This design was run with modified .lib files in place of the original ASAP7 PDK's. Gate delays, capacitances and power were changed (see the excerpt below), so these are not the results of the original ASAP7. The PDK's .lef, .gds and wire RC files are unchanged.

--- config.mk ---
export PLATFORM = asap7
export DESIGN_NAME = piso_serializer
export DESIGN_NICKNAME = d
export VERILOG_FILES = /design/src/rtl/piso_serializer.sv
export SDC_FILE = /design/constraint.sdc
export NUM_CORES = 1
export LEC_CHECK = 0
export ABC_AREA = 1
export BC_NLDM_LIB_FILES = /design/modified/asap7sc7p5t_AO_RVT_FF_nldm_211120.lib /design/modified/asap7sc7p5t_INVBUF_RVT_FF_nldm_220122.lib /design/modified/asap7sc7p5t_OA_RVT_FF_nldm_211120.lib /design/modified/asap7sc7p5t_SIMPLE_RVT_FF_nldm_211120.lib /design/modified/asap7sc7p5t_SEQ_RVT_FF_nldm_220123.lib
export BUFFER_PORTS_ARGS = -buffer_cell BUFx3_ASAP7_75t_R
export CAP_MARGIN = 20
export CORE_AREA = 1 1 5.1 5.3
export CORNER = BC
export DETAILED_ROUTE_END_ITERATION = 12
export DIE_AREA = 0 0 6.1 6.3
export PLACE_DENSITY_LB_ADDON = 0.12
export REMOVE_ABC_BUFFERS = 1
export SYNTH_ARGS = -nofsm -noshare
export SYNTH_HDL_FRONTEND = slang
export SYNTH_SLANG_ARGS = --single-unit
--- constraint.sdc ---
# times in ps, capacitances in fF
create_clock -name clk -period 305 [get_ports clk]
set_input_delay 15.25 -clock clk [delete_from_list [all_inputs] [get_ports clk]]
set_output_delay 15.25 -clock clk [all_outputs]
set_load 0.5 [all_outputs]
--- src/rtl/piso_serializer.sv ---
// Parallel-in serial-out transmitter: sends a WIDTH-bit word LSB first,
// one bit per clk, with a load/ready handshake and a done pulse.
module piso_serializer #(
   parameter int WIDTH = 4
) (
   input  logic             clk,
   input  logic             reset,
   input  logic             load,
   input  logic [WIDTH-1:0] din,
   output logic             ready,
   output logic             x_out,
   output logic             x_valid,
   output logic             done
);

   localparam int CW = $clog2(WIDTH);
   localparam logic [CW-1:0] LAST_CNT = CW'(WIDTH - 1);

   typedef enum logic {
      IDLE,
      SHIFT
   } state_t;

   state_t           state;
   state_t           state_nxt;
   logic [WIDTH-1:0] shreg;
   logic [WIDTH-1:0] shreg_nxt;
   logic [CW-1:0]    cnt;
   logic [CW-1:0]    cnt_nxt;
   logic             last;
   logic             accept;

   assign last   = (state == SHIFT) && (cnt == LAST_CNT);
   assign accept = load && ((state == IDLE) || last);

   always_ff @(posedge clk) begin
      if (reset) begin
         state <= IDLE;
      end else begin
         state <= state_nxt;
      end
   end

   always_comb begin
      state_nxt = state;
      unique case (state)
         IDLE: begin
            if (accept) begin
               state_nxt = SHIFT;
            end
         end
         SHIFT: begin
            if (last && !accept) begin
               state_nxt = IDLE;
            end
         end
         default: state_nxt = IDLE;
      endcase
   end

   // Datapath: a reload on the last bit restarts the word with no gap.
   always_comb begin
      shreg_nxt = shreg;
      cnt_nxt   = cnt;
      if (accept) begin
         shreg_nxt = din;
         cnt_nxt   = '0;
      end else if (state == SHIFT) begin
         if (!last) begin
            shreg_nxt = shreg >> 1;
            cnt_nxt   = cnt + CW'(1);
         end else begin
            cnt_nxt = '0;
         end
      end
   end

   always_ff @(posedge clk) begin
      if (reset) begin
         shreg <= '0;
         cnt   <= '0;
         done  <= 1'b0;
      end else begin
         shreg <= shreg_nxt;
         cnt   <= cnt_nxt;
         done  <= last;
      end
   end

   always_comb begin
      ready   = (state == IDLE) || last;
      x_valid = (state == SHIFT);
      x_out   = (state == SHIFT) ? shreg[0] : 1'b0;
   end

endmodule
--- asap7_excerpts/config.mk ---
# From asap7/config.mk (excerpt)
# The design's config.mk overrides what is set with ?=.
export DONT_USE_CELLS          = *x1p*_ASAP7* *xp*_ASAP7*
export DONT_USE_CELLS          += SDF* ICG*
export IO_PLACER_H             ?= M4
export IO_PLACER_V             ?= M5
export PLACE_DENSITY ?= 0.60
export MIN_ROUTING_LAYER       ?= M2
export MIN_CLK_ROUTING_LAYER   ?= M4
export MAX_ROUTING_LAYER       ?= M7
--- asap7_excerpts/tech.lef ---
# From asap7/lef/asap7_tech_1x_201209.lef (excerpt)
LAYER M1
  TYPE ROUTING ;
  DIRECTION VERTICAL ;
  PITCH 0.036 ;
  WIDTH 0.018 ;
END M1
LAYER M2
  TYPE ROUTING ;
  DIRECTION HORIZONTAL ;
  WIDTH 0.018 ;
  PITCH 0.045 0.036 ;
END M2
LAYER M3
  TYPE ROUTING ;
  DIRECTION VERTICAL ;
  PITCH 0.036 ;
  WIDTH 0.018 ;
END M3
LAYER M4
  TYPE ROUTING ;
  DIRECTION HORIZONTAL ;
  PITCH 0.048 ;
  WIDTH 0.024 ;
END M4
LAYER M5
  TYPE ROUTING ;
  DIRECTION VERTICAL ;
  PITCH 0.048 ;
  WIDTH 0.024 ;
END M5
LAYER M6
  TYPE ROUTING ;
  DIRECTION HORIZONTAL ;
  PITCH 0.064 ;
  WIDTH 0.032 ;
END M6
LAYER M7
  TYPE ROUTING ;
  DIRECTION VERTICAL ;
  PITCH 0.064 ;
  WIDTH 0.032 ;
  TYPE ROUTING ;
  DIRECTION VERTICAL ;
END M7
# From asap7/lef/asap7sc7p5t_28_R_1x_220121a.lef (excerpt)
SITE asap7sc7p5t
  CLASS CORE ;
  SIZE 0.054 BY 0.270 ;
END asap7sc7p5t
--- asap7_excerpts/setRC.tcl ---
# From asap7/setRC.tcl (excerpt)
# Resistance in kohm and capacitance in fF, per um of wire. Final timing uses extracted values instead.
set_layer_rc -layer M2 -resistance 4.62311E-02 -capacitance 1.84542E-01
set_layer_rc -layer M3 -resistance 3.63251E-02 -capacitance 1.53955E-01
set_layer_rc -layer M4 -resistance 2.03083E-02 -capacitance 1.89434E-01
set_layer_rc -layer M5 -resistance 1.93005E-02 -capacitance 1.71593E-01
set_layer_rc -layer M6 -resistance 1.18619E-02 -capacitance 1.76146E-01
set_layer_rc -layer M7 -resistance 1.25311E-02 -capacitance 1.47030E-01
set_wire_rc -signal -resistance 3.23151E-02 -capacitance 1.73323E-01
set_wire_rc -clock -resistance 5.13971E-02 -capacitance 1.44549E-01
--- asap7_excerpts/modified/cells.lib ---
/* modified .lib: these are not the original PDK's values */
/* An excerpt, not the whole library; the values are the modified ones that the flow read. Cells:
   for some kinds of gate, the type with the most instances after synthesis of the first run. Some
   cells of the worst setup path after synthesis of the first run are included. Delay tables are
   given for some arcs of that path, cut to the rows and columns near its slews and loads. The other
   tables are samples, cut to their first index points. All files have the units and conditions of
   the first. Everything else is left out. */
/* /design/modified/asap7sc7p5t_AO_RVT_FF_nldm_211120.lib (modified) */
library (asap7sc7p5t_AO_RVT_FF_nldm_211120) {
  delay_model : table_lookup;
  capacitive_load_unit (1,ff);
  leakage_power_unit : "1pW";
  time_unit : "1ps";
  voltage_unit : "1V";
  input_threshold_pct_fall : 50;
  input_threshold_pct_rise : 50;
  nom_voltage : 0.77;
  output_threshold_pct_fall : 50;
  output_threshold_pct_rise : 50;
  slew_lower_threshold_pct_fall : 10;
  slew_lower_threshold_pct_rise : 10;
  slew_upper_threshold_pct_fall : 90;
  slew_upper_threshold_pct_rise : 90;
  lu_table_template (delay_template_7x7_x1) {
    variable_1 : input_net_transition;
    variable_2 : total_output_net_capacitance;
  }
  power_lut_template (power_template_7x7_x1) {
    variable_1 : input_transition_time;
    variable_2 : total_output_net_capacitance;
  }
  cell (AOI21x1_ASAP7_75t_R) {
    area : 0.11664;
    leakage_power () {
      value : 151.082;
    }
    pin (Y) {
      direction : output;
      function : "(!A1 * !B) + (!A2 * !B)";
      max_capacitance : 23.04;
      timing () {
        related_pin : "A2";
        timing_sense : negative_unate;
        timing_type : combinational;
        cell_rise (delay_template_7x7_x1) {
          index_1 ("10, 20, 40");
          index_2 ("0.72, 1.44");
          values ( \
            "8.95097, 10.8761", \
            "10.7962, 13.0204", \
            "13.4506, 16.1452" \
          );
        }
      }
      internal_power () {
        related_pin : "B";
        when : "(!A1 * !A2)";
        rise_power (power_template_7x7_x1) {
          index_1 ("5, 10, 20");
          index_2 ("0.36, 0.72");
          values ( \
            "0.545664, 0.553698", \
            "0.536481, 0.540938", \
            "0.543613, 0.545207" \
          );
        }
      }
    }
    pin (A1) {
      direction : input;
      capacitance : 1.14061;
    }
    pin (A2) {
      direction : input;
      capacitance : 1.00259;
    }
    pin (B) {
      direction : input;
      capacitance : 1.14229;
    }
  }
}
/* /design/modified/asap7sc7p5t_INVBUF_RVT_FF_nldm_220122.lib (modified) */
library (asap7sc7p5t_INVBUF_RVT_FF_nldm_211120) {
  lu_table_template (delay_template_7x7_x1) {
    variable_1 : input_net_transition;
    variable_2 : total_output_net_capacitance;
  }
  cell (BUFx6f_ASAP7_75t_R) {
    area : 0.1458;
    leakage_power () {
      value : 696.683;
    }
    pin (Y) {
      direction : output;
      function : "A";
      max_capacitance : 184.32;
      timing () {
        related_pin : "A";
        timing_sense : positive_unate;
        timing_type : combinational;
        cell_rise (delay_template_7x7_x1) {
          index_1 ("5, 10, 20");
          index_2 ("2.88, 5.76, 11.52");
          values ( \
            "16.6576, 19.1887, 23.5655", \
            "19.0052, 21.5235, 25.8624", \
            "22.7827, 25.3301, 29.6878" \
          );
        }
      }
    }
    pin (A) {
      direction : input;
      capacitance : 1.5198;
    }
  }
  cell (INVx1_ASAP7_75t_R) {
    area : 0.04374;
    leakage_power () {
      value : 82.8451;
    }
    pin (Y) {
      direction : output;
      function : "!A";
      max_capacitance : 46.08;
      timing () {
        related_pin : "A";
        timing_sense : negative_unate;
        timing_type : combinational;
        cell_fall (delay_template_7x7_x1) {
          index_1 ("10, 20, 40");
          index_2 ("0.72, 1.44, 2.88");
          values ( \
            "5.67401, 7.61924, 10.9149", \
            "7.14374, 9.75379, 13.7845", \
            "8.97698, 12.496, 17.9465" \
          );
        }
      }
    }
    pin (A) {
      direction : input;
      capacitance : 0.60167;
    }
  }
}
/* /design/modified/asap7sc7p5t_OA_RVT_FF_nldm_211120.lib (modified) */
library (asap7sc7p5t_OA_RVT_FF_nldm_211120) {
  lu_table_template (delay_template_7x7_x1) {
    variable_1 : input_net_transition;
    variable_2 : total_output_net_capacitance;
  }
  cell (OAI21x1_ASAP7_75t_R) {
    area : 0.11664;
    leakage_power () {
      value : 117.215;
    }
    pin (Y) {
      direction : output;
      function : "(!A1 * !A2) + (!B)";
      max_capacitance : 46.08;
      timing () {
        related_pin : "A2";
        timing_sense : negative_unate;
        timing_type : combinational;
        cell_rise (delay_template_7x7_x1) {
          index_1 ("20, 40");
          index_2 ("2.88, 5.76");
          values ( \
            "13.9513, 20.0755", \
            "17.076, 23.899" \
          );
        }
      }
    }
    pin (A1) {
      direction : input;
      capacitance : 1.51184;
    }
    pin (A2) {
      direction : input;
      capacitance : 1.31628;
    }
    pin (B) {
      direction : input;
      capacitance : 1.68225;
    }
  }
}
/* /design/modified/asap7sc7p5t_SIMPLE_RVT_FF_nldm_211120.lib (modified) */
library (asap7sc7p5t_SIMPLE_RVT_FF_nldm_250407) {
  lu_table_template (delay_template_7x7) {
    variable_1 : input_net_transition;
    variable_2 : total_output_net_capacitance;
  }
  power_lut_template (power_template_7x7) {
    variable_1 : input_transition_time;
    variable_2 : total_output_net_capacitance;
  }
  cell (AND3x1_ASAP7_75t_R) {
    area : 0.08748;
    cell_leakage_power : 178.616;
    leakage_power () {
      value : 178.616;
    }
    pin (Y) {
      direction : output;
      function : "(A * B * C)";
      max_capacitance : 46.08;
      timing () {
        related_pin : "A";
        timing_sense : positive_unate;
        timing_type : combinational;
        cell_rise (delay_template_7x7) {
          index_1 ("5, 10");
          index_2 ("0.72, 1.44, 2.88");
          values ( \
            "21.9671, 25.5373, 31.6337", \
            "23.7184, 27.2688, 33.3557" \
          );
        }
      }
    }
    pin (A) {
      direction : input;
      capacitance : 0.672922;
    }
    pin (B) {
      direction : input;
      capacitance : 0.63082;
    }
    pin (C) {
      direction : input;
      capacitance : 0.66478;
    }
  }
  cell (NOR2x1_ASAP7_75t_R) {
    area : 0.08748;
    cell_leakage_power : 68.3506;
    leakage_power () {
      value : 68.3506;
    }
    pin (Y) {
      direction : output;
      function : "(!A * !B)";
      max_capacitance : 46.08;
      timing () {
        related_pin : "A";
        timing_sense : negative_unate;
        timing_type : combinational;
        cell_fall (delay_template_7x7) {
          index_1 ("40, 80");
          index_2 ("2.88, 5.76");
          values ( \
            "22.502, 30.8665", \
            "29.3522, 40.3265" \
          );
        }
      }
      internal_power () {
        related_pin : "B";
        rise_power (power_template_7x7) {
          index_1 ("5, 10, 20");
          index_2 ("0.72, 1.44, 2.88");
          values ( \
            "0.833371, 0.85263, 0.86812", \
            "0.811958, 0.82793, 0.848978", \
            "0.808175, 0.816278, 0.829702" \
          );
        }
      }
    }
    pin (A) {
      direction : input;
      capacitance : 1.26375;
    }
    pin (B) {
      direction : input;
      capacitance : 1.28086;
    }
  }
  cell (XNOR2x2_ASAP7_75t_R) {
    area : 0.16038;
    cell_leakage_power : 200.675;
    leakage_power () {
      value : 200.675;
    }
    pin (Y) {
      direction : output;
      function : "(A * B) + (!A * !B)";
      max_capacitance : 92.16;
      timing () {
        related_pin : "A";
        timing_sense : non_unate;
        timing_type : combinational;
        cell_rise (delay_template_7x7) {
          index_1 ("5, 10");
          index_2 ("1.44, 2.88, 5.76");
          values ( \
            "18.0397, 20.0123, 23.5539", \
            "19.0449, 21.0222, 24.5603" \
          );
        }
      }
    }
    pin (A) {
      direction : input;
      capacitance : 0.887437;
    }
    pin (B) {
      direction : input;
      capacitance : 0.831759;
    }
  }
}
/* /design/modified/asap7sc7p5t_SEQ_RVT_FF_nldm_220123.lib (modified) */
library (asap7sc7p5t_SEQ_RVT_FF_nldm_220123) {
  lu_table_template (delay_template_7x7) {
    variable_1 : input_net_transition;
    variable_2 : total_output_net_capacitance;
  }
  power_lut_template (passive_power_template_7x1) {
    variable_1 : input_transition_time;
  }
  cell (DFFHQNx1_ASAP7_75t_R) {
    area : 0.2916;
    leakage_power () {
      value : 289.34;
    }
    pin (QN) {
      direction : output;
      function : "IQN";
      max_capacitance : 46.08;
      timing () {
        related_pin : "CLK";
        timing_sense : non_unate;
        timing_type : rising_edge;
        cell_rise (delay_template_7x7) {
          index_1 ("5, 10");
          index_2 ("2.88, 5.76");
          values ( \
            "56.5688, 68.6938", \
            "58.616, 70.7684" \
          );
        }
      }
    }
    pin (CLK) {
      direction : input;
      capacitance : 0.428048;
      internal_power () {
        when : "(!D * !QN)";
        fall_power (passive_power_template_7x1) {
          index_1 ("5, 10");
          values ( \
            "1.24089, 1.23088" \
          );
        }
      }
    }
    pin (D) {
      direction : input;
      capacitance : 0.509507;
    }
    ff (IQN,IQNN) {
      clocked_on : "CLK";
      next_state : "!D";
    }
  }
}
(results with the modified .lib)
Yosys cells after proc, flatten, opt, wreduce, memory -nomap -nowiden
Cells that the tools add are included.
{ "totals": {"ff_bits": 8, "input_bits": 7, "out_inout_bits": 4} }
{ "op_classes": {"n_eq_ne": 2, "add_sub_neg": 1, "n_bitwise": 1, "mux": 8, "reduce_logical": 8} }
{ "op_table": {"columns": ["op", "count"], "rows": [
  ["4-bit two-way mux", 3],
  ["1-bit logical AND", 3],
  ["1-bit two-way mux", 3],
  ["2-bit by 1-bit adder with 2-bit output, second input constant", 1],
  ["2-bit == test, second input constant", 1],
  ["2-bit two-way mux", 1],
  ["2-bit by 1-bit inequality test with 1-bit output, second input constant", 1],
  ["1-bit case mux with 2 select lines", 1],
  ["2-bit AND reduction", 1],
  ["2-bit nonzero test", 1],
  ["2-bit OR reduction", 1],
  ["1-bit logical NOT", 1],
  ["1-bit logical OR", 1],
  ["1-bit NOT", 1]
]} }

Logic depth before layout (Yosys ltp)
Gate-level depths: netlist of the first run.
{ "logic_depth": {"word_depth": 8, "depth_mapped": 6, "ltp_nobuf": 5} }

Least setup slack after synthesis of the first run
No wires, ideal clock.
{ "synth_path": {"kind": "register to register", "start": "register cnt[0]", "end": "register shreg[0]", "setup_slack_ps": 151.2, "t_arrival_ps": 141.4, "n_path_buf": 0, "setup_ps": 12.4, "path_stages_with_launch": 6, "synth_period_minus_slack_ps": 153.8, "path_cell_list": "DFFHQNx1 -> NOR2x1 -> OAI21x1 -> INVx1 -> AOI21x1 -> AOI21x1"} }
{ "synth_via": {"elab_chain_cells": 6, "elab_cells_between_ends": 8} }
{ "synth_lines": {"columns": ["element", "line", "rtl"], "rows": [
  ["from (decl)", "28", "logic [CW-1:0] cnt;"],
  ["from (signal assigned)", "85", "cnt <= cnt_nxt;"],
  ["2-bit == test *", "33", "assign last = (state == SHIFT) && (cnt == LAST_CNT);"],
  ["1-bit logical AND *", "33", null],
  ["1-bit logical OR", "34", "assign accept = load && ((state == IDLE) || last);"],
  ["1-bit logical AND", "34", null],
  ["2-bit by 1-bit inequality test with 1-bit output (no line) / 2-bit nonzero test (equally long branches)", null, null],
  ["2-bit AND reduction (no line)", null, null],
  ["to (signal assigned)", "84", "shreg <= shreg_nxt;"],
  ["to (decl)", "26", "logic [WIDTH-1:0] shreg;"]
]} }
Mark *: on every way between the ends. The rest lies on a longest branch, timed or not.
A chain may end at the register's enable or synchronous reset.

Final worst setup path of the first run
{ "layout_path": {"start": "register state (netlist: x_valid)", "end": "output ready"} }
{ "layout_via": {"elab_chain_cells": 2, "elab_cells_between_ends": 3} }
{ "layout_lines": {"columns": ["element", "line", "rtl"], "rows": [
  ["from (decl)", "24", "state_t state;"],
  ["from (signal assigned)", "40", "state <= state_nxt;"],
  ["1-bit logical AND / 1-bit NOT (equally long branches)", "33, 91", null],
  ["1-bit logical OR *", "91", "ready = (state == IDLE) || last;"],
  ["to (decl)", "10", "output logic ready,"]
]} }
Marks and branches as above.

Use of the excerpt's cells after synthesis of the first run
{ "synth_cells_by_type": {"columns": ["cell_type", "count", "area_um2"], "rows": [
  ["NOR2x1", 13, 1.137],
  ["INVx1", 11, 0.481],
  ["DFFHQNx1", 8, 2.333],
  ["AOI21x1", 6, 0.700],
  ["OAI21x1", 4, 0.467],
  ["XNOR2x2", 1, 0.160],
  ["BUFx6f", 1, 0.146],
  ["AND3x1", 1, 0.087],
  ["types not in the excerpt (4)", 4, 0.525],
  ["all cells", 49, 6.036]
]} }

Worst setup path after synthesis of the first run, arc by arc
No wires, ideal clock.
{ "synth_path_start": {"kind": "register to register", "launch_clk_at_ps": 0.0} }
{ "synth_arcs": {"columns": ["cell_type", "pins", "edge_in_out", "input_slew_ps", "load_fF", "arc_delay_ps"], "rows": [
  ["DFFHQNx1", "CLK to QN", "rise to rise", 0.0, 4.84, 62.7],
  ["NOR2x1", "A to Y", "rise to fall", 49.0, 3.97, 27.4],
  ["OAI21x1", "A2 to Y", "fall to rise", 33.0, 4.44, 19.6],
  ["INVx1", "A to Y", "rise to fall", 28.4, 2.28, 13.6],
  ["AOI21x1", "A2 to Y", "fall to rise", 16.9, 1.00, 11.1],
  ["AOI21x1", "A2 to Y", "rise to fall", 13.9, 0.51, 7.1]
]} }
{ "synth_capture": {"t_arrival_ps": 141.4, "required_ps": 292.7, "setup_slack_ps": 151.2} }

(results with the modified .lib)
==> results of run 1 <==
## sequential cells by signal, indices dropped and copies added (netlist names)
signal / flops
cnt: 2
done: 1
shreg: 4
x_valid: 1
## power by group through the flow
| stage | Combinational [mW] | Clock [mW] | Sequential (mW) |
|---|---|---|---|
| after floorplan | 0.0130 | 0 | 0.0770 |
| after global placement | 0.0193 | 0 | 0.0773 |
| after detailed placement | 0.0194 | 0 | 0.0772 |
| after CTS | 0.0216 | 0.0305 | 0.0750 |
| after global routing | 0.0224 | 0.0319 | 0.0751 |
| final | 0.0215 | 0.0301 | 0.0750 |
## kinds of logic after synthesis
logic type	count (synthesis)	synth area share (%)
AOI/OAI and AO/OA	12	22.9
xor gates and xnor gates	2	5.31
buffers and inverters	13	12.8
DFF	8	38.6
and+or+nand+nor	14	20.3
## cells in the final DEF (no fill, tap or decap)
cell and n:
INVx8 1, AO21x2 1, DFFHQNx1 8, NOR2x1 13, AOI21x1 6, XNOR2x2 1, BUFx2 9, INVx1 11
OAI21x1 4, OA211x2 1, BUFx3 10, XOR2x2 1, AND3x1 1
## critical path, cell delays in order, from the launching register on
cell and delay, ps:
DFFHQNx1 92, INVx8 13, OAI21x1 17, BUFx3 27
## layer usage
layer	wire, µm	vias up	share of wire (%)
M1	-	184	-
M7	0	-	0
M3	40	18	44
M2	35	204	39
M6	0	0	0
M4	8	8	8.9
M5	5	0	5.6
## worst max-delay path by stage
| stage | depth (start not counted) | end | slack (ps) | from |
|---|---|---|---|---|
| finish | 3 | ready | 96 | x_valid$_SDFF_PP0_ |
| global route | 3 | ready | 90 | x_valid$_SDFF_PP0_ |
| CTS | 3 | ready | 96 | x_valid$_SDFF_PP0_ |
| detailed placement | 4 | cnt[1]$_SDFFE_PP0P_ | 131 | x_valid$_SDFF_PP0_ |
| global placement | 4 | cnt[0]$_SDFFE_PP0P_ | 132 | x_valid$_SDFF_PP0_ |
| floorplan | 4 | cnt[0]$_SDFFE_PP0P_ | 140 | x_valid$_SDFF_PP0_ |
## area by class of cell
cell class | instances | area (µm²)
clock buffers | 3 | 0.219
fillers | 96 | 8.11
flip-flops and latches | 8 | 2.33
multi-input cells | 28 | 2.93
repair buffers | 16 | 1.31
inverters | 12 | 0.627
well taps | 30 | 0.875
==> results.cfg, run 1 <==
[worst_setup_path]
cp-end-kind = output port
required_ps = 290
path_class = flop to output port
worstPathArrival_ps = 194
reg2reg_setup_slack_ps = 121
startpoint_type = flop
rr_endpoint = shreg[1]$_SDFFE_PP0P_
path_max_fanout = 7
r2r_start = x_valid$_SDFF_PP0_
reg2reg_depth = 6

[clock_tree]
cts-resized-gates = 0
htree_levels = 1
cts_tree = built
clock-root-buffer = BUFx2
cts_hold_buffers = 6
clkLatencyLatePin_ps = 42
ctsLongestPathBuffers = 2
cts.sinks = 8
cts_setup_buffers = 0
clkTransAtPathRegs_ps = 16
cts_buffers = 3

[die]
dieArea_um2 = 38.4
die_width_um = 6.10
num_rows = 15
die_h_um = 6.30
core_area_um2 = 16.4
ios = 11
start_util_pct = 36.8

[yosys]
yosysSeqAreaShare_pct = 38.6
synth_top_area_cell = DFFHQNx1
yosysWarningCount = 1
synth_top_cells_by_area = DFFHQNx1 39%, NOR2x1 19%, AOI21x1 12%, INVx1 8.0%, OAI21x1 7.7%
synth_seq_cells = 8
syn_area_per_cell_um2 = 0.123
synth_ff_type = DFFHQNx1
ys_types = 12
async_flop_share_pct = 0
syn_area_um2 = 6.04
synth_top_area_share_pct = 38.6
synth_common_cells = 13 x NOR2x1, 11 x INVx1, 8 x DFFHQNx1
synthMostInstantiatedCell = NOR2x1
synthCells = 49

[finish]
antenna_cells = 0
area_growth_pct = 37.4
final_area_um2 = 8.30
final_cells = 97
utilization_pct = 50.6
fin_nets = 76
drive_gt1_share_pct = 35.8

[detailed_routing]
routed-via-count = 414
antenna_left = 0
drc = 0
drt-total-wl_um = 90
drtIter0Drc = 10
vias_per_cell = 4.27
routedWlPerCell_um = 0.928
firstDrtPassIters = 2

[grt]
grt_use_m2_pct = 7.49
grt_pass1_vias = 428
grt_max_degree = 8
grt_overflow = 0
busiest_layer = M2
track_usage_pct = 3.64
grt_pass1_wl_um = 168
grt_util_m3_pct = 5.86
use_m4_pct = 2.64

[sta]
fmax_ghz = 4.79
finalWorstSetupSlack_ps = 96.1
worst_pin_slew_ps = 108
hold_viol = 0
rsz0062_at_grt = no
finalMaxSlewViolations = 0
min_period_ps = 209
fin_crit_sh_pct = 68.5
tns_ps = 0
slew_headroom_pct = 66.1
holdWs_ps = 3.40
finalSetupViolations = 0
fin_skew_ps = 2.01

[pwr]
clockPowerShare_pct = 23.8
power.switching_uw = 23.8
internal_power_uw = 103
ir_worst_vdd_v = 0.00293
pwr-share-seq_pct = 59.3
powerDensity_nw_per_um2 = 15200
power_uw = 127
combPwrFrac_pct = 17.0
switching_share_pct = 18.8
p_leak_nw = 8.94

[placement]
pre_cts_slack_ps = 131
placed_area_um2 = 7.64
hpwl_um = 72.6
placed_cells = 88
globalplace.congestion = 0.481
port_buffers = 10

[hold_path]
hold_class = input pin to flop
hold_depth = 3
min_from = reset
hold_end = shreg[0]$_SDFFE_PP0P_

[flow_run]
drv_cap = 0

[run_status]
outcome = complete, no violations
(Power assumes the default switching activity.)
==> inputs of run 2 (changes only) <==
Clock period 305 ps to 200 ps, I/O delays scaled along.
(results with the modified .lib)
==> results.cfg, run 2 (synthesis results as in run 1) <==
[finish]
final_cell_mix = 13 x NOR2x1, 12 x BUFx2, 11 x INVx1, 10 x BUFx3, 7 x DFFHQNx1
largest_register_ffs = 4
antenna_cells = 0
drive_gt1_share_pct = 40.0
reg_top3 = shreg: 4 flops, cnt: 2 flops
fin_nets = 79
final_area_um2 = 8.53
mostFrequentLayoutCell = NOR2x1
area_growth_pct = 41.3
regMostFlops = shreg
fillCellCount = 91

[clock_tree]
ctsLongestPathBuffers = 2
cts_tree = built
cts.sinks = 8
clock-root-buffer = BUFx2
clkTransAtPathRegs_ps = 16
cts_buffers = 3
clkLatencyLatePin_ps = 42
htree_levels = 1

[pwr]
power_uw = 195
ir_worst_vdd_v = 0.00445
p_leak_nw = 9.36
powerDensity_nw_per_um2 = 22800

[sta]
fin_skew_ps = 2.03
rsz0062_at_grt = no
worst_pin_slew_ps = 65.0
slew_headroom_pct = 79.7
hold_viol = 0
finalMaxSlewViolations = 0
min_period_ps = 194
finalSetupViolations = 0
finalWorstSetupSlack_ps = 6.31
fin_crit_sh_pct = 96.8
tns_ps = 0
fmax_ghz = 5.16

[grt]
track_usage_pct = 3.75
grt_pass1_wl_um = 173
grt_overflow = 0
grt_pass1_vias = 441
grt_max_degree = 8

[worst_setup_path]
cpLargestDelayFamily = flip-flops
path_class = flop to output port
crit_slowest_cell = DFFHQNx2
startpoint_type = flop
setup.worst_path.start = x_valid$_SDFF_PP0_
r2r_start = x_valid$_SDFF_PP0_
worstSetupEndpoint = ready
cp_num_buf_inv = 2
reg2reg_depth = 6
path_max_fanout = 7
rr_endpoint = shreg[1]$_SDFFE_PP0P_
crit_cells = 3
cp-end-kind = output port
reg2reg_setup_slack_ps = 27
path_cells = INVx8 > OAI21x1 > BUFx3
worstPathArrival_ps = 184
required_ps = 190
slowest_delay_ps = 85

[detailed_routing]
drc = 0
drt-total-wl_um = 94
vias_per_cell = 4.37
antenna_left = 0
drtIter0Drc = 2
routedWlPerCell_um = 0.940
routed-via-count = 437
firstDrtPassIters = 2

[placement]
pre_cts_slack_ps = 26.1
globalplace.congestion = 0.481
port_buffers = 10
placed_area_um2 = 7.64
hpwl_um = 72.4

[hold_path]
hold_class = input pin to flop
min_from = reset

[die]
num_rows = 15
die_width_um = 6.10
ios = 11
die_h_um = 6.30
core_area_um2 = 16.4
dieArea_um2 = 38.4
start_util_pct = 36.8

[run_status]
outcome = complete, no violations

[flow_run]
drv_cap = 0
-- run 2: changes by cell type in the layout (fill, tap and decap cells not counted), sizes merged --
cell and change:
BUF +3
-- run 2: cell type report --
type,count,area [µm²],area share (%)
Sequential cell,8,2.35,27.5
Clock buffer,3,0.219,2.56
Timing Repair Buffer,19,1.53,17.9
Multi-Input combinational cell,28,2.93,34.4
Tap cell,30,0.875,10.3
Inverter,12,0.627,7.35
-- run 2: worst min-delay path by stage --
stage / slack, ps / end / cells after the start
global route: 0.06 / shreg[2]$_SDFFE_PP0P_ / 4
global placement: 27 / shreg[0]$_SDFFE_PP0P_ / 2
finish: 0.5 / x_valid$_SDFF_PP0_ / 3
floorplan: 2 / shreg[0]$_SDFFE_PP0P_ / 1
detailed placement: 27 / shreg[1]$_SDFFE_PP0P_ / 2
CTS: 0.3 / x_valid$_SDFF_PP0_ / 3
-- run 2: metal layers --
metal,track usage [%],wire length (µm),vias to the layer above
M6,0,0,0
M5,2.29,5,0
M2,7.49,37,221
M7,0,0,-
M1,-,-,190
M3,6.51,44,18
M4,2.41,7,8
-- run 2: repair_timing --
action                     4_1_cts  5_1_grt
setup buffers                    0        0
setup endpoints to repair        1        0
hold endpoints to repair         7        0
hold buffers                     9        0
gates resized for setup          1        0
-- run 2: where the power goes --
| part | internal [mW] | switching [mW] | leakage (nW) |
|---|---|---|---|
| registers | 0.109 | 0.00539 | 2.57 |
| logic | 0.0212 | 0.0130 | 6.44 |
| clock network | 0.0275 | 0.0184 | 0.348 |
| total | 0.158 | 0.0368 | 9.36 |
-- run 2: worst min-delay path: cells and delay by family --
| family | cells | cell delay [ps] |
|---|---|---|
| buf+inv | 2 | 36 |
| simple gates | 1 | 9 |
-- run 2: per-stage QoR --
stage                     hold WS, ps  util (%)  instances
after floorplan                  1.71         -         48
after global placement           26.7      46.6         88
after detailed placement         26.8      46.6         88
after CTS                       0.299      52.0        100
after global routing           0.0564      52.0        100
final                           0.513      52.0        100
==> inputs of run 3 (changes only) <==
--- a/config.mk
+++ b/config.mk
@@ -13,2 +13,3 @@
 export CORNER = BC
+export CTS_CLUSTER_SIZE = 14
 export DETAILED_ROUTE_END_ITERATION = 12
@@ -16,3 +17,2 @@
 export PLACE_DENSITY_LB_ADDON = 0.12
-export REMOVE_ABC_BUFFERS = 1
 export SYNTH_ARGS = -nofsm -noshare
==> constraint.sdc (replaced) <==
# times in ps, capacitances in fF
create_clock -name clk -period 200 [get_ports clk]
set_input_delay 30 -clock clk [delete_from_list [all_inputs] [get_ports clk]]
set_output_delay 30 -clock clk [all_outputs]
set_load 0.5 [all_outputs]
(results with the modified .lib)
==> results.cfg, run 3 (synthesis results as in run 1) <==
[run_status]
outcome = complete, no violations

[yosys]
syn_nets = 56

[detailed_routing]
vias_per_cell = 4.22
dr_wl_m3_um = 43
drc = 0
firstDrtPassIters = 2
routedWlPerCell_um = 0.990
wl_m4_um = 9
drtIter0Drc = 2
m2Wirelength_um = 36
antenna_left = 0
drt-total-wl_um = 95
routed-via-count = 405

[die]
ios = 11
die_h_um = 6.30
die_width_um = 6.10
core_area_um2 = 16.4
start_util_pct = 36.8
num_rows = 15
dieArea_um2 = 38.4

[pwr]
switching_share_pct = 19.1
p_leak_nw = 9.08
internal_power_uw = 157
ir_worst_vdd_v = 0.00544
combPwrFrac_pct = 17.3
powerDensity_nw_per_um2 = 23500
pwr-share-seq_pct = 58.7
clockPowerShare_pct = 24.0
power.switching_uw = 37.1
power_uw = 194

[hold_path]
hold_class = input pin to flop

[placement]
globalplace.congestion = 0.495
port_buffers = 10
placed_area_um2 = 7.64
hpwl_um = 74

[sta]
finalMaxSlewViolations = 0
rsz0062_at_grt = no
fmax_ghz = 5.22
holdWs_ps = 10.2
min_period_ps = 192
worst_pin_slew_ps = 53.5
finalSetupViolations = 0
fin_crit_sh_pct = 95.8
tns_ps = 0
slew_headroom_pct = 83.3
hold_viol = 0
fin_skew_ps = 2.23

[finish]
reg_top3 = shreg: 4 flops, cnt: 2 flops
area_growth_pct = 37.0
antenna_cells = 0
fin_nets = 75
regMostFlops = shreg
largest_register_ffs = 4
final_cell_mix = 13 x NOR2x1, 12 x BUFx3, 11 x INVx1, 7 x DFFHQNx1
drive_gt1_share_pct = 36.4
mostFrequentLayoutCell = NOR2x1
final_area_um2 = 8.27
fillCellCount = 96

[worst_setup_path]
path_max_fanout = 4
path_class = flop to output port
worstPathArrival_ps = 162
cp-end-kind = output port
startpoint_type = flop
required_ps = 170

[clock_tree]
cts_buffers = 3
clkTransAtPathRegs_ps = 16
clkLatencyLatePin_ps = 43
cts.sinks = 8
ctsLongestPathBuffers = 2
htree_levels = 1
clock-root-buffer = BUFx2
cts_tree = built

[grt]
grt_max_degree = 7
grt_overflow = 0
track_usage_pct = 3.66
grt_pass1_vias = 415
grt_pass1_wl_um = 162

[flow_run]
drv_cap = 0
## run 3: per-stage QoR
stage          cells  utilization, %  setup slack (ps)
2_1_floorplan     49               -              46.2
3_3_place_gp      88            46.6              27.2
3_5_place_dp      88            46.6              26.2
4_1_cts           96            50.4              7.07
5_1_grt           96            50.4              3.58
6_report          96            50.4              8.46
## run 3: area by class of cell
type                    instances  area (µm²)  share of cell area (%)
flip-flops and latches          8        2.35                    28.4
multi-input cells              28        2.93                    35.4
inverters                      12       0.627                    7.58
clock buffers                   3       0.219                    2.65
repair buffers                 15        1.27                    15.3
well taps                      30       0.875                    10.6
## run 3: routing by layer
metal | global-route usage, % | vias up | share of wire [%]
M5 | 2.50 | 0 | 6.3
M3 | 6.35 | 17 | 45
M2 | 6.05 | 197 | 38
M6 | 0 | 0 | 0
M4 | 3.44 | 9 | 9.5
M1 | - | 182 | -
M7 | 0 | - | 0
## run 3: critical path, cell delays in order, from the launching register on
cell      delay (ps)
DFFHQNx2          77
INVx8             10
OAI21x1            9
BUFx3             22
## run 3: power groups by stage
stage                     Sequential, mW  Combinational (mW)  Clock, mW
after floorplan                    0.115              0.0232          0
after global placement             0.118              0.0295          0
after detailed placement           0.118              0.0295          0
after CTS                          0.114              0.0337     0.0478
after global routing               0.114              0.0347     0.0500
final                              0.114              0.0335     0.0467
## run 3: final timing paths
| path | start | end | slack (ps) | cells past startpoint |
|---|---|---|---|---|
| max | x_valid$_SDFF_PP0_ | ready | 8 | 3 |
| min | din[0] | shreg[0]$_SDFFE_PP0P_ | 10 | 5 |
| max reg2reg | x_valid$_SDFF_PP0_ | shreg[1]$_SDFFE_PP0P_ | 18 | 7 |
| min reg2reg | shreg[0]$_SDFFE_PP0P_ | shreg[0]$_SDFFE_PP0P_ | 61 | 3 |
## run 3: timing repair
action,CTS,global route
endpoints found under the setup margin,3,0
hold buffers,3,0
resized for setup,1,0
endpoints found under the hold margin,3,0
setup buffers,2,0
